--- src/rtl/temp_monitor_pkg.sv ---
// Shared types and seven-segment glyphs for the temperature monitor.
// Segment bit order is {dp,g,f,e,d,c,b,a}, active low.
package temp_monitor_pkg;

    typedef enum logic [1:0] {
        ST_IDLE  = 2'd0,
        ST_FAN   = 2'd1,
        ST_ALARM = 2'd2
    } state_t;

    localparam logic [7:0] SEG_0     = 8'hC0;
    localparam logic [7:0] SEG_1     = 8'hF9;
    localparam logic [7:0] SEG_2     = 8'hA4;
    localparam logic [7:0] SEG_3     = 8'hB0;
    localparam logic [7:0] SEG_4     = 8'h99;
    localparam logic [7:0] SEG_5     = 8'h92;
    localparam logic [7:0] SEG_6     = 8'h82;
    localparam logic [7:0] SEG_7     = 8'hF8;
    localparam logic [7:0] SEG_8     = 8'h80;
    localparam logic [7:0] SEG_9     = 8'h90;
    localparam logic [7:0] SEG_A     = 8'h88;
    localparam logic [7:0] SEG_F     = 8'h8E;
    localparam logic [7:0] SEG_DASH  = 8'hBF;
    localparam logic [7:0] SEG_BLANK = 8'hFF;

    // Non-decimal glyph codes share the 4-bit code space with BCD digits
    localparam logic [3:0] CODE_A     = 4'hA;
    localparam logic [3:0] CODE_BLANK = 4'hB;
    localparam logic [3:0] CODE_DASH  = 4'hE;
    localparam logic [3:0] CODE_F     = 4'hF;

    function automatic logic [7:0] seg_of(input logic [3:0] code);
        logic [7:0] seg;
        case (code)
            4'd0:       seg = SEG_0;
            4'd1:       seg = SEG_1;
            4'd2:       seg = SEG_2;
            4'd3:       seg = SEG_3;
            4'd4:       seg = SEG_4;
            4'd5:       seg = SEG_5;
            4'd6:       seg = SEG_6;
            4'd7:       seg = SEG_7;
            4'd8:       seg = SEG_8;
            4'd9:       seg = SEG_9;
            CODE_A:     seg = SEG_A;
            CODE_F:     seg = SEG_F;
            CODE_DASH:  seg = SEG_DASH;
            default:    seg = SEG_BLANK;
        endcase
        return seg;
    endfunction

endpackage

--- src/rtl/temp_monitor_display_bin2bcd.sv ---
// Sequential shift-add-3 binary to BCD converter, one bit per clock.
// A start while busy discards the running conversion and reloads.
import temp_monitor_pkg::*;

module bin2bcd_seq #(
    parameter int W = 5
) (
    input  logic         clk,
    input  logic         rst_n,
    input  logic         start,
    input  logic [W-1:0] bin,
    output logic         busy,
    output logic         done,
    output logic [11:0]  bcd
);

    localparam int SW = 12 + W;
    localparam int CW = $clog2(W + 1);

    logic [SW-1:0] work;
    logic [SW-1:0] work_nx;
    logic [CW-1:0] cnt;

    always_comb begin
        work_nx = work;
        for (int i = 0; i < 3; i++) begin
            if (work_nx[W+4*i +: 4] >= 4'd5)
                work_nx[W+4*i +: 4] = work_nx[W+4*i +: 4] + 4'd3;
        end
        work_nx = work_nx << 1;
    end

    always_ff @(posedge clk) begin
        if (!rst_n) begin
            work <= '0;
            cnt  <= '0;
            busy <= 1'b0;
            done <= 1'b0;
            bcd  <= '0;
        end else begin
            done <= 1'b0;
            if (start) begin
                work <= {12'b0, bin};
                cnt  <= CW'(W);
                busy <= 1'b1;
            end else if (busy) begin
                work <= work_nx;
                cnt  <= cnt - 1'b1;
                if (cnt == CW'(1)) begin
                    busy <= 1'b0;
                    done <= 1'b1;
                    bcd  <= work_nx[SW-1:W];
                end
            end
        end
    end

endmodule

--- src/rtl/temp_monitor_display.sv ---
// Temperature supervisor: hysteresis fan/alarm FSM plus a multiplexed
// common-anode readout of the last sample and a status glyph.
import temp_monitor_pkg::*;

module temp_monitor_display #(
    parameter int TEMP_W      = 5,
    parameter int DIGITS      = 4,
    parameter int REFRESH_DIV = 50000,
    parameter int FAN_ON      = 20,
    parameter int FAN_OFF     = 18,
    parameter int ALARM_ON    = 28,
    parameter int ALARM_OFF   = 26
) (
    input  logic              clock,
    input  logic              reset,
    input  logic [TEMP_W-1:0] temperatura,
    input  logic              en_m1,
    input  logic              lect,
    output logic              est_alarma,
    output logic              est_ventilador,
    output logic [DIGITS-1:0] anodos,
    output logic [7:0]        catodos
);

    localparam int CW = $clog2(REFRESH_DIV);
    localparam int IW = $clog2(DIGITS);

    logic [TEMP_W-1:0] t_reg;
    state_t            state;
    state_t            state_nx;
    logic [11:0]       disp_bcd;
    logic [CW-1:0]     ref_cnt;
    logic [IW-1:0]     dig_idx;
    logic              cap;
    logic [11:0]       conv_bcd;
    logic              conv_busy;
    logic              conv_done;
    logic [3:0]        code;

    assign cap = lect & en_m1;

    bin2bcd_seq #(.W(TEMP_W)) u_bcd (
        .clk   (clock),
        .rst_n (reset),
        .start (cap),
        .bin   (temperatura),
        .busy  (conv_busy),
        .done  (conv_done),
        .bcd   (conv_bcd)
    );

    always_ff @(posedge clock) begin
        if (!reset) begin
            t_reg    <= '0;
            state    <= ST_IDLE;
            disp_bcd <= '0;
            ref_cnt  <= '0;
            dig_idx  <= '0;
        end else begin
            if (cap)
                t_reg <= temperatura;
            state <= state_nx;
            if (conv_done && !conv_busy)
                disp_bcd <= conv_bcd;
            if (ref_cnt == CW'(REFRESH_DIV - 1)) begin
                ref_cnt <= '0;
                if (dig_idx == IW'(DIGITS - 1))
                    dig_idx <= '0;
                else
                    dig_idx <= dig_idx + 1'b1;
            end else begin
                ref_cnt <= ref_cnt + 1'b1;
            end
        end
    end

    always_comb begin
        state_nx = state;
        if (!en_m1) begin
            state_nx = ST_IDLE;
        end else begin
            unique case (state)
                ST_IDLE: begin
                    if (t_reg >= TEMP_W'(ALARM_ON))
                        state_nx = ST_ALARM;
                    else if (t_reg >= TEMP_W'(FAN_ON))
                        state_nx = ST_FAN;
                end
                ST_FAN: begin
                    if (t_reg >= TEMP_W'(ALARM_ON))
                        state_nx = ST_ALARM;
                    else if (t_reg <= TEMP_W'(FAN_OFF))
                        state_nx = ST_IDLE;
                end
                ST_ALARM: begin
                    if (t_reg <= TEMP_W'(FAN_OFF))
                        state_nx = ST_IDLE;
                    else if (t_reg <= TEMP_W'(ALARM_OFF))
                        state_nx = ST_FAN;
                end
                default: state_nx = ST_IDLE;
            endcase
        end
    end

    assign est_ventilador = (state != ST_IDLE);
    assign est_alarma     = (state == ST_ALARM);

    // Leading-zero blanking: tens blank only when hundreds is also zero
    always_comb begin
        code = CODE_BLANK;
        if (dig_idx == IW'(0)) begin
            code = disp_bcd[3:0];
        end else if (dig_idx == IW'(1)) begin
            if (disp_bcd[11:4] != 8'd0)
                code = disp_bcd[7:4];
        end else if (dig_idx == IW'(2)) begin
            if (disp_bcd[11:8] != 4'd0)
                code = disp_bcd[11:8];
        end else if (dig_idx == IW'(3)) begin
            if (!en_m1)
                code = CODE_BLANK;
            else if (state == ST_ALARM)
                code = CODE_A;
            else if (state == ST_FAN)
                code = CODE_F;
            else
                code = CODE_DASH;
        end
    end

    assign catodos = seg_of(code);
    assign anodos  = ~(DIGITS'(1) << dig_idx);

endmodule

--- config.mk ---
export PLATFORM = ihp-sg13g2
export DESIGN_NAME = temp_monitor_display
export DESIGN_NICKNAME = d
export VERILOG_FILES = /design/src/rtl/temp_monitor_pkg.sv /design/src/rtl/temp_monitor_display_bin2bcd.sv /design/src/rtl/temp_monitor_display.sv
export SDC_FILE = /design/constraint.sdc
export NUM_CORES = 1
export LEC_CHECK = 0
export ABC_AREA = 0
export BUFFER_PORTS_ARGS = -buffer_cell sg13g2_buf_2
export CAP_MARGIN = 10
export CORE_AREA = 22 22 135 138
export CTS_CLUSTER_SIZE = 6
export DETAILED_ROUTE_END_ITERATION = 7
export DIE_AREA = 0 0 157 160
export GPL_TIMING_DRIVEN = 0
export PLACE_DENSITY = 0.81
export SLEW_MARGIN = 20
export SYNTH_ARGS = -nofsm -noshare
export SYNTH_HDL_FRONTEND = slang
export SYNTH_SLANG_ARGS = --single-unit
--- constraint.sdc ---
create_clock -name clock -period 1.6 [get_ports clock]
set_input_delay 0.16 -clock clock [delete_from_list [all_inputs] [get_ports clock]]
set_output_delay 0.16 -clock clock [all_outputs]
set_load 0.02 [all_outputs]
==> results.cfg, run 1 <==
[route]
ant_nets = 0
wl_um = 11600
wire_per_inst_um = 20.2
routed_via_density = 5.57
drtIter0Drc = 175
drc = 0
dr.pass1.iters = 4
num_vias = 3214

[global_routing]
grt_antenna_before_repair = 0
grt_max_degree = 17
grt_pass1_vias = 3195
grtUsageTotal_pct = 6.59
grt_pass1_wl_um = 19100
grt_overflow = 0

[clock_network]
cts_buffers = 17
cts_tree = done
htreeDepth = 4
cts.sinks = 71
clk_pin_slew_ns = 0.03
clkLatencyLatePin_ns = 0.33
clock_path_buffers = 2
cts-root-buf = buf_4

[sta]
finalSetupViolations = 7
drv_fanout = 1
relSlewSlack_pct = 77.6
drv_slew = 0
finalWorstSetupSlack_ns = -0.0807
max_slew.worst_pin.slew_ns = 0.562
tns_ns = -0.491
post-route-min-period_ns = 1.68
hold_viol = 0
clock_skew_ns = 0.00346
rsz0062_at_grt = true
fin_crit_sh_pct = 105
fmax_mhz = 595

[worst_setup_path]
crit_end = catodos[3]
cp-start-kind = flip-flop
required_ns = 1.44
timing.rr.start = u_bcd.busy
r2r_cells = 8
r2r_setup_slack_ns = 0.26
critPathCaptureType = primary output
crit_start = disp_bcd[10]
critPathKind = flip-flop to primary output
path_max_fanout = 8
r2r_end = u_bcd.bcd[11]
cp.arrival_ns = 1.52

[final_layout]
drive_gt1_share_pct = 12.0
fin_nets = 579
final_cell_mix = 74 x nor2_1, 72 x tiehi, 64 x dfrbpq_1
final_common_cell = nor2_1
top_register = u_bcd.work
top_regs = u_bcd.work: 17 flops, ref_cnt: 16 flops
largest_register_ff_count = 17
final_area_um2 = 8270
antenna_cells = 0
areaGrowthSynthToFinish_pct = 21.9

[power_and_ir_drop]
power.density_nw_per_um2 = 466
peakVddDrop_mv = 6.69
p_leak_nw = 324

[yosys]
ys_warn_count = 1
yosysSeqAreaShare_pct = 51.3
synth_seq_cells = 71
syn_inst = 429
netlist_area_um2 = 6790
ys_types = 31
postSynthAreaPerCell_um2 = 15.8

[placement]
dp_hpwl_um = 8750
io_buffers = 20
gp_congestion = 0.462
placed_cell_area_um2 = 7620
dp_slack_ns = -0.00345

[status]
status = finished with violations
failed_checks = fanout limit, setup timing

[job]
max_cap_violations = 0

[min_path]
hold_path_class = input port to flip-flop

[floorplanning]
die_w_um = 157
rows = 30
die_h_um = 160
die_area_um2 = 25100
boundaryPins = 23
coreArea_um2 = 12800
start_util_pct = 53.0
taps = 0
-- what timing repair did --
action,in CTS,in global routing
setup buffers,13,0
pin swaps,10,9
resized for setup,21,6
hold buffers,0,0
endpoints found under the setup margin,7,7
-- worst max-delay path: stages (launching register included) --
cell and delay, ns:
dfrbpq_2 0.19, nor4_2 0.19, a21oi_1 0.10, mux4_1 0.22, buf_8 0.09, buf_16 0.07
nor3_2 0.08, nor2b_1 0.05, o21ai_1 0.08, buf_2 0.12
-- area by class of cell --
type | instances | area, um^2
fillers | 645 | 4520
multi-input cells | 323 | 3050
clock buffers | 17 | 392
inverters | 11 | 61.7
flip-flops and latches | 71 | 3490
clock inverters | 9 | 49.0
repair buffers | 51 | 475
plain buffers | 23 | 230
tie cells | 72 | 523
-- cells in the mapped netlist --
library cell | n | area (um^2)
or2_1 | 6 | 54.4
nor3_1 | 11 | 99.8
and3_1 | 3 | 38.1
a21o_1 | 2 | 25.4
buf_1 | 16 | 116
a21oi_1 | 56 | 508
xnor2_1 | 7 | 102
nor2b_1 | 8 | 72.6
tiehi | 1 | 7.26
mux2_1 | 4 | 72.6
nor4_2 | 2 | 43.5
a221oi_1 | 3 | 43.5
nor2_1 | 75 | 544
dfrbpq_1 | 71 | 3480
nor4_1 | 2 | 21.8
inv_1 | 11 | 59.9
mux4_1 | 2 | 76.2
buf_8 | 1 | 23.6
or4_1 | 1 | 14.5
o21ai_1 | 19 | 172
nand3_1 | 9 | 81.6
nand2_2 | 1 | 10.9
and2_1 | 8 | 72.6
xor2_1 | 16 | 232
buf_2 | 1 | 9.07
a22oi_1 | 7 | 75.9
nand2b_1 | 22 | 200
buf_4 | 5 | 72.6
nand2_1 | 54 | 392
and4_1 | 3 | 43.5
nand4_1 | 2 | 21.8
-- where the power goes --
group          total, W  switching (W)  internal (W)
clock network   0.00125       0.000477      0.000769
registers       0.00246      0.0000194       0.00245
logic          0.000146      0.0000953     0.0000508
-- worst min-delay path by stage --
stage,to,slack [ns],startpoint,cells after the start
final,u_bcd.work[4],0.02,temperatura[4],3
after floorplan,state[0],0.25,en_m1,2
after global placement,disp_bcd[0],0.29,u_bcd.bcd[0],2
after global routing,t_reg[4],0.01,temperatura[4],3
after detailed placement,disp_bcd[6],0.29,u_bcd.bcd[6],2
after CTS,u_bcd.work[4],0.01,temperatura[4],3
-- cells by family (layout without fill, tap and decap cells) --
family	after synthesis	count (layout)	synth area share, %
DFF	71	71	51.3
other	1	72	0.107
xor gates and xnor gates	23	23	4.92
AOI/OAI and AO/OA	87	87	12.2
muxes	6	6	2.19
and+or+nand+nor	207	207	25.2
buffers and inverters	34	111	4.14
-- per-layer routing --
metal	vias up	track usage, %	routed length (um)
Metal1	1709	-	-
Metal2	1419	18.4	6950
Metal3	86	9.01	4250
Metal4	0	0	426
Metal5	-	0	0
-- metrics by stage --
step | cells | utilization (%) | hold WS (ns) | total power (W)
5_1_grt | 577 | 64.7 | 0.0121 | 0.00397
3_5_place_dp | 539 | 59.6 | 0.287 | 0.00263
6_report | 577 | 64.7 | 0.0229 | 0.00386
2_1_floorplan | 500 | - | 0.249 | 0.00258
4_1_cts | 577 | 64.5 | 0.0113 | 0.00387
3_3_place_gp | 520 | 58.5 | 0.286 | 0.00261
Note: power is estimated with default switching activity, not from simulation.
==> run 2, diff against run 1 <==
--- a/config.mk
+++ b/config.mk
@@ -14,6 +14,7 @@
 export DIE_AREA = 0 0 157 160
 export GPL_TIMING_DRIVEN = 0
 export PLACE_DENSITY = 0.81
+export SETUP_SLACK_MARGIN = 0.4
 export SLEW_MARGIN = 20
 export SYNTH_ARGS = -nofsm -noshare
 export SYNTH_HDL_FRONTEND = slang
==> run 2 against run 1 <==
The flow still finishes with violations (fanout limit, setup timing). Combinational power rose by 7%. Flip-flop and latch count did not move. First-iteration DRC count rose by 18%. Global-route usage barely moved. Clock-buffer cell count rose by 6. Register-to-register slack improved by 0.17 ns. Largest cell class unchanged. Largest power group unchanged. Highest routed layer is now Metal5.
==> results.cfg, run 2 (synthesis gave the netlist of run 1 again) <==
[global_routing]
grt_overflow = 0
grt_antenna_before_repair = 0
globalRoutemetal2Util_pct = 18.3
grt_busiest_layer = Metal2
grt_pass1_vias = 3152
grt_pass1_wl_um = 19200
grtUsageTotal_pct = 6.59
grt_util_metal4_pct = 0.127
grt_max_degree = 17
grt_util_metal3_pct = 8.96

[sta]
fin_crit_sh_pct = 108
rsz0062_at_grt = true
max_slew.worst_pin.slew_ns = 0.290
drv_fanout = 1
worst_hold_slack_ns = 0.0215
tns_ns = -0.698
drv_slew = 0
finalSetupViolations = 7
fmax_mhz = 577
clock_skew_ns = 0.00410
finalWorstSetupSlack_ns = -0.133
relSlewSlack_pct = 88.4
hold_viol = 0
post-route-min-period_ns = 1.73

[route]
wl_um = 12000
ant_nets = 0
dr.pass1.iters = 4
wire_per_inst_um = 20.3
routed_via_density = 5.52
num_vias = 3260
drc = 0
drtIter0Drc = 207

[worst_setup_path]
required_ns = 1.44
path_buf_inv = 3
cp.arrival_ns = 1.57
cp-start-kind = flip-flop
path_cells = nor4_2 -> a21oi_1 -> mux4_1 -> buf_8 -> buf_16 -> nor2b_2 -> nor2_2 -> o21ai_1 -> buf_2
slowest_stage = mux4_1
critPathCaptureType = primary output
max_stage_delay_ns = 0.24
cpLargestDelayFamily = buffers and inverters
critPathKind = flip-flop to primary output
path_max_fanout = 8

[clock_network]
clk_pin_slew_ns = 0.03
cts_tree = done
cts_buffers = 17
clock_path_buffers = 2
cts.sinks = 71
cts_hold_buf = 0
htreeDepth = 4
clkLatencyLatePin_ns = 0.32
cts-root-buf = buf_4

[job]
max_cap_violations = 0

[status]
status = finished with violations
failed_checks = fanout limit, setup timing

[final_layout]
areaGrowthSynthToFinish_pct = 25.0
fin_util_pct = 66.3
top_regs = u_bcd.work: 17 flops, ref_cnt: 16 flops
fin_nets = 587
final_cell_mix = 72 x nor2_1, 72 x tiehi, 60 x dfrbpq_1
antenna_cells = 0
drive_gt1_share_pct = 15.2
top_register = u_bcd.work
largest_register_ff_count = 17

[placement]
gp_congestion = 0.457
dp_hpwl_um = 8800
io_buffers = 20

[floorplanning]
die_h_um = 160
coreArea_um2 = 12800
die_area_um2 = 25100
taps = 0
die_w_um = 157
boundaryPins = 23
rows = 30
start_util_pct = 53.0

[power_and_ir_drop]
p_leak_nw = 314
p_total_w = 0.00392
peakVddDrop_mv = 5.06
power.density_nw_per_um2 = 462

[min_path]
hold_path_class = input port to flip-flop
run 2: worst reg2reg max path, stage by stage, from the launching register on:
cell and delay [ns]:
dfrbpq_2 0.19, and4_1 0.17, and3_1 0.14, and3_1 0.14, buf_8 0.09, nand4_1 0.11, xor2_1 0.13, nor2_1 0.07
run 2: final timing paths:
check / start / to / slack [ns] / cells after the start
worst max register to register: ref_cnt[0] / ref_cnt[13] / 0.43 / 7
worst max-delay path: disp_bcd[7] / catodos[2] / -0.13 / 9
worst min register to register: u_bcd.bcd[0] / disp_bcd[0] / 0.30 / 2
worst min-delay path: temperatura[0] / t_reg[0] / 0.02 / 3
run 2: where the power goes:
part / total [W] / switching, W / internal, W
Sequential: 0.00246 / 0.0000174 / 0.00245
Clock: 0.00130 / 0.000485 / 0.000810
Combinational: 0.000156 / 0.0000997 / 0.0000560
run 2: timing repair:
item / CTS / global route
pin swaps: 15 / 9
gates resized for setup: 28 / 16
setup endpoints to repair: 25 / 29
setup buffers: 15 / 5
run 2: stage by stage:
stage	setup slack (ns)	std cells	cell area [um^2]
2_1_floorplan	0.307	500	7330
3_5_place_dp	0.0238	539	7650
4_1_cts	-0.123	586	8360
5_1_grt	-0.249	591	8480
6_report	-0.133	591	8480
3_3_place_gp	0.155	520	7510
run 2: metal layers:
| metal | wire [um] | vias to the layer above |
|---|---|---|
| Metal4 | 591 | 2 |
| Metal5 | 3 | - |
| Metal3 | 4340 | 101 |
| Metal2 | 7050 | 1425 |
| Metal1 | - | 1732 |
run 2: layout make-up:
type	count	area [um^2]
fill	636	4310
sequential	71	3500
multi-input combinational	323	3100
timing repair buffer	59	566
tie	72	523
clock buffer	23	435
buffer	23	243
inverter	11	63.5
clock inverter	9	49.0
==> run 3, diff against run 2 <==
--- a/config.mk
+++ b/config.mk
@@ -5,15 +5,16 @@
 export SDC_FILE = /design/constraint.sdc
 export NUM_CORES = 1
 export LEC_CHECK = 0
-export ABC_AREA = 0
+export ABC_AREA = 1
 export BUFFER_PORTS_ARGS = -buffer_cell sg13g2_buf_2
 export CAP_MARGIN = 10
-export CORE_AREA = 22 22 135 138
+export CORE_AREA = 22 22 131 134
+export CTS_BUF_LIST = sg13g2_buf_8 sg13g2_buf_16
 export CTS_CLUSTER_SIZE = 6
 export DETAILED_ROUTE_END_ITERATION = 7
-export DIE_AREA = 0 0 157 160
+export DIE_AREA = 0 0 153 156
 export GPL_TIMING_DRIVEN = 0
-export PLACE_DENSITY = 0.81
+export PLACE_DENSITY = 0.82
 export SETUP_SLACK_MARGIN = 0.4
 export SLEW_MARGIN = 20
 export SYNTH_ARGS = -nofsm -noshare
==> run 3 against run 2 <==
Critical path depth is 1 higher. Clock-buffer cell count is 6 lower. Synthesized cell count stayed put. First-iteration DRC count is 4.8% lower. Core utilization is 7.3 points higher. Sequential share of layout area is 1.4 points lower. Hold slack better by 0.048 ns. Critical endpoint is now catodos[3]. Maximum frequency is 3.1% higher. Clock power is 65% higher. Cell count is 2.7% higher. Register-to-register slack worse by 0.26 ns. The run still ends with fanout limit, setup timing unresolved. Largest power group unchanged. Clock skew is 0.0036 ns higher.
==> results.cfg, run 3 <==
[route]
drc = 0
wl_um = 13400
num_vias = 3465
routed_via_density = 5.71
metal3_wirelength_um = 4920
drtIter0Drc = 197
drt-metal2-wl_um = 7570
wire_per_inst_um = 22.0
wl_metal4_um = 873
ant_nets = 0
dr.pass1.iters = 4

[worst_setup_path]
required_ns = 1.44
r2r_cells = 12
critPathCaptureType = primary output
critPathKind = flip-flop to primary output
cp-start-kind = flip-flop
path_max_fanout = 5
cp.arrival_ns = 1.52

[global_routing]
grt_pass1_wl_um = 20000
grt_max_degree = 17
grt_pass1_vias = 3273
grt_overflow = 0
grtUsageTotal_pct = 7.31
grt_antenna_before_repair = 0

[sta]
drv_fanout = 1
drv_slew = 0
rsz0062_at_grt = true
max_slew.worst_pin.slew_ns = 0.235
fmax_mhz = 595
finalSetupViolations = 7
clock_skew_ns = 0.00772
hold_viol = 0
fin_crit_sh_pct = 105
relSlewSlack_pct = 90.6
post-route-min-period_ns = 1.68
worst_hold_slack_ns = 0.0692
finalWorstSetupSlack_ns = -0.0807

[floorplanning]
coreArea_um2 = 11900
taps = 0
start_util_pct = 53.7
rows = 29
die_h_um = 156
die_w_um = 153
die_area_um2 = 23900
boundaryPins = 23

[yosys]
netlist.area_leader.share_pct = 54.4
netlist_area_um2 = 6390
synth_ff_type = dfrbpq_1
yosysSeqAreaShare_pct = 54.4
synth_top_area_cell = dfrbpq_1
synth_seq_cells = 71
synth.most_common_cell = dfrbpq_1
ys_warn_count = 1
synth.area.top_cells = dfrbpq_1 54%, o21ai_1 7.8%, a21oi_1 7.1%
ys_types = 25
synth_common_cells = 71 x dfrbpq_1, 68 x inv_1, 55 x nor2_1, 55 x o21ai_1, 50 x a21oi_1
postSynthAreaPerCell_um2 = 14.9
syn_inst = 429

[status]
status = finished with violations
failed_checks = fanout limit, setup timing

[placement]
dp_hpwl_um = 8610
dp_cells = 531
placed_cell_area_um2 = 7230
dp_slack_ns = 0.0692
io_buffers = 20
gp_congestion = 0.505

[min_path]
hold_path_class = input port to flip-flop
min_delay_path_depth = 3

[clock_network]
clock_path_buffers = 2
htreeDepth = 4
clk_pin_slew_ns = 0.03
cts-root-buf = buf_8
cts_tree = done
clkLatencyLatePin_ns = 0.29
cts.sinks = 71
cts_buffers = 17

[final_layout]
multi_input_area_um2 = 2650
n_fill_cell = 514
top_regs = u_bcd.work: 17 flops, ref_cnt: 16 flops
antenna_cells = 0
final_cell_mix = 72 x tiehi, 68 x inv_1, 64 x dfrbpq_1
fin_nets = 604
register_area_um2 = 3490
drive_gt1_share_pct = 21.6
areaGrowthSynthToFinish_pct = 37.0
fin_cells = 607
top_register = u_bcd.work
largest_register_ff_count = 17
final_common_cell = tiehi
final_area_um2 = 8750

[power_and_ir_drop]
power.density_nw_per_um2 = 554
p_leak_nw = 262
peakVddDrop_mv = 5.17

[job]
max_cap_violations = 0
-- run 3: critical path: stages, from the launching register on --
cell and delay, ns:
dfrbpq_1 0.22, nand2_1 0.17, nor2_1 0.14, nand2_1 0.08, nand3_1 0.06, buf_4 0.11
nand2_2 0.06, a21oi_1 0.11, o21ai_1 0.11, nand2_1 0.06, buf_2 0.10
-- run 3: cell families after synthesis --
group | synth area share (%)
flops | 54.4
xor+xnor | 0.909
other cells | 0.114
compound gates | 16.4
simple gates | 20.8
buf+inv | 7.38
-- run 3: timing repair --
item	in CTS	in global routing
setup endpoints to repair	31	30
hold buffers	0	0
setup buffers	27	18
resized for setup	28	48
pin swaps	24	22
-- run 3: report_power, final --
group / internal (W) / total [W] / switching (W)
Sequential: 0.00247 / 0.00249 / 0.0000221
Combinational: 0.0000715 / 0.000207 / 0.000135
Clock: 0.00152 / 0.00215 / 0.000633
-- run 3: cell type report --
type	instances	share of cell area, %
timing repair buffer	76	8.54
buffer	14	1.37
clock buffer	17	8.56
multi-input combinational	275	30.2
sequential	71	39.9
inverter	68	4.60
clock inverter	14	0.870
tie	72	5.97
-- run 3: metrics by stage --
| stage | utilization (%) | total power, W | TNS (ns) |
|---|---|---|---|
| finish | 73.6 | 0.00485 | -0.367 |
| CTS | 70.5 | 0.00484 | -0.00588 |
| global placement | 60.1 | 0.00267 | 0 |
| floorplan | - | 0.00263 | 0 |
| detailed placement | 60.8 | 0.00269 | 0 |
| global route | 73.6 | 0.00497 | -1.34 |
-- run 3: final timing paths --
path | startpoint | endpoint | slack (ns)
setup / recovery | dig_idx[0] | catodos[3] | -0.08
hold / removal | temperatura[0] | t_reg[0] | 0.07
setup reg to reg | ref_cnt[1] | ref_cnt[9] | 0.17
hold reg to reg | u_bcd.bcd[10] | disp_bcd[10] | 0.28
-- run 3: per-layer routing --
metal,share of wire [%],up-vias,track usage (%)
Metal5,0,-,0
Metal4,6.5,0,0.177
Metal3,37,140,9.73
Metal2,57,1579,20.9
Metal1,-,1746,-
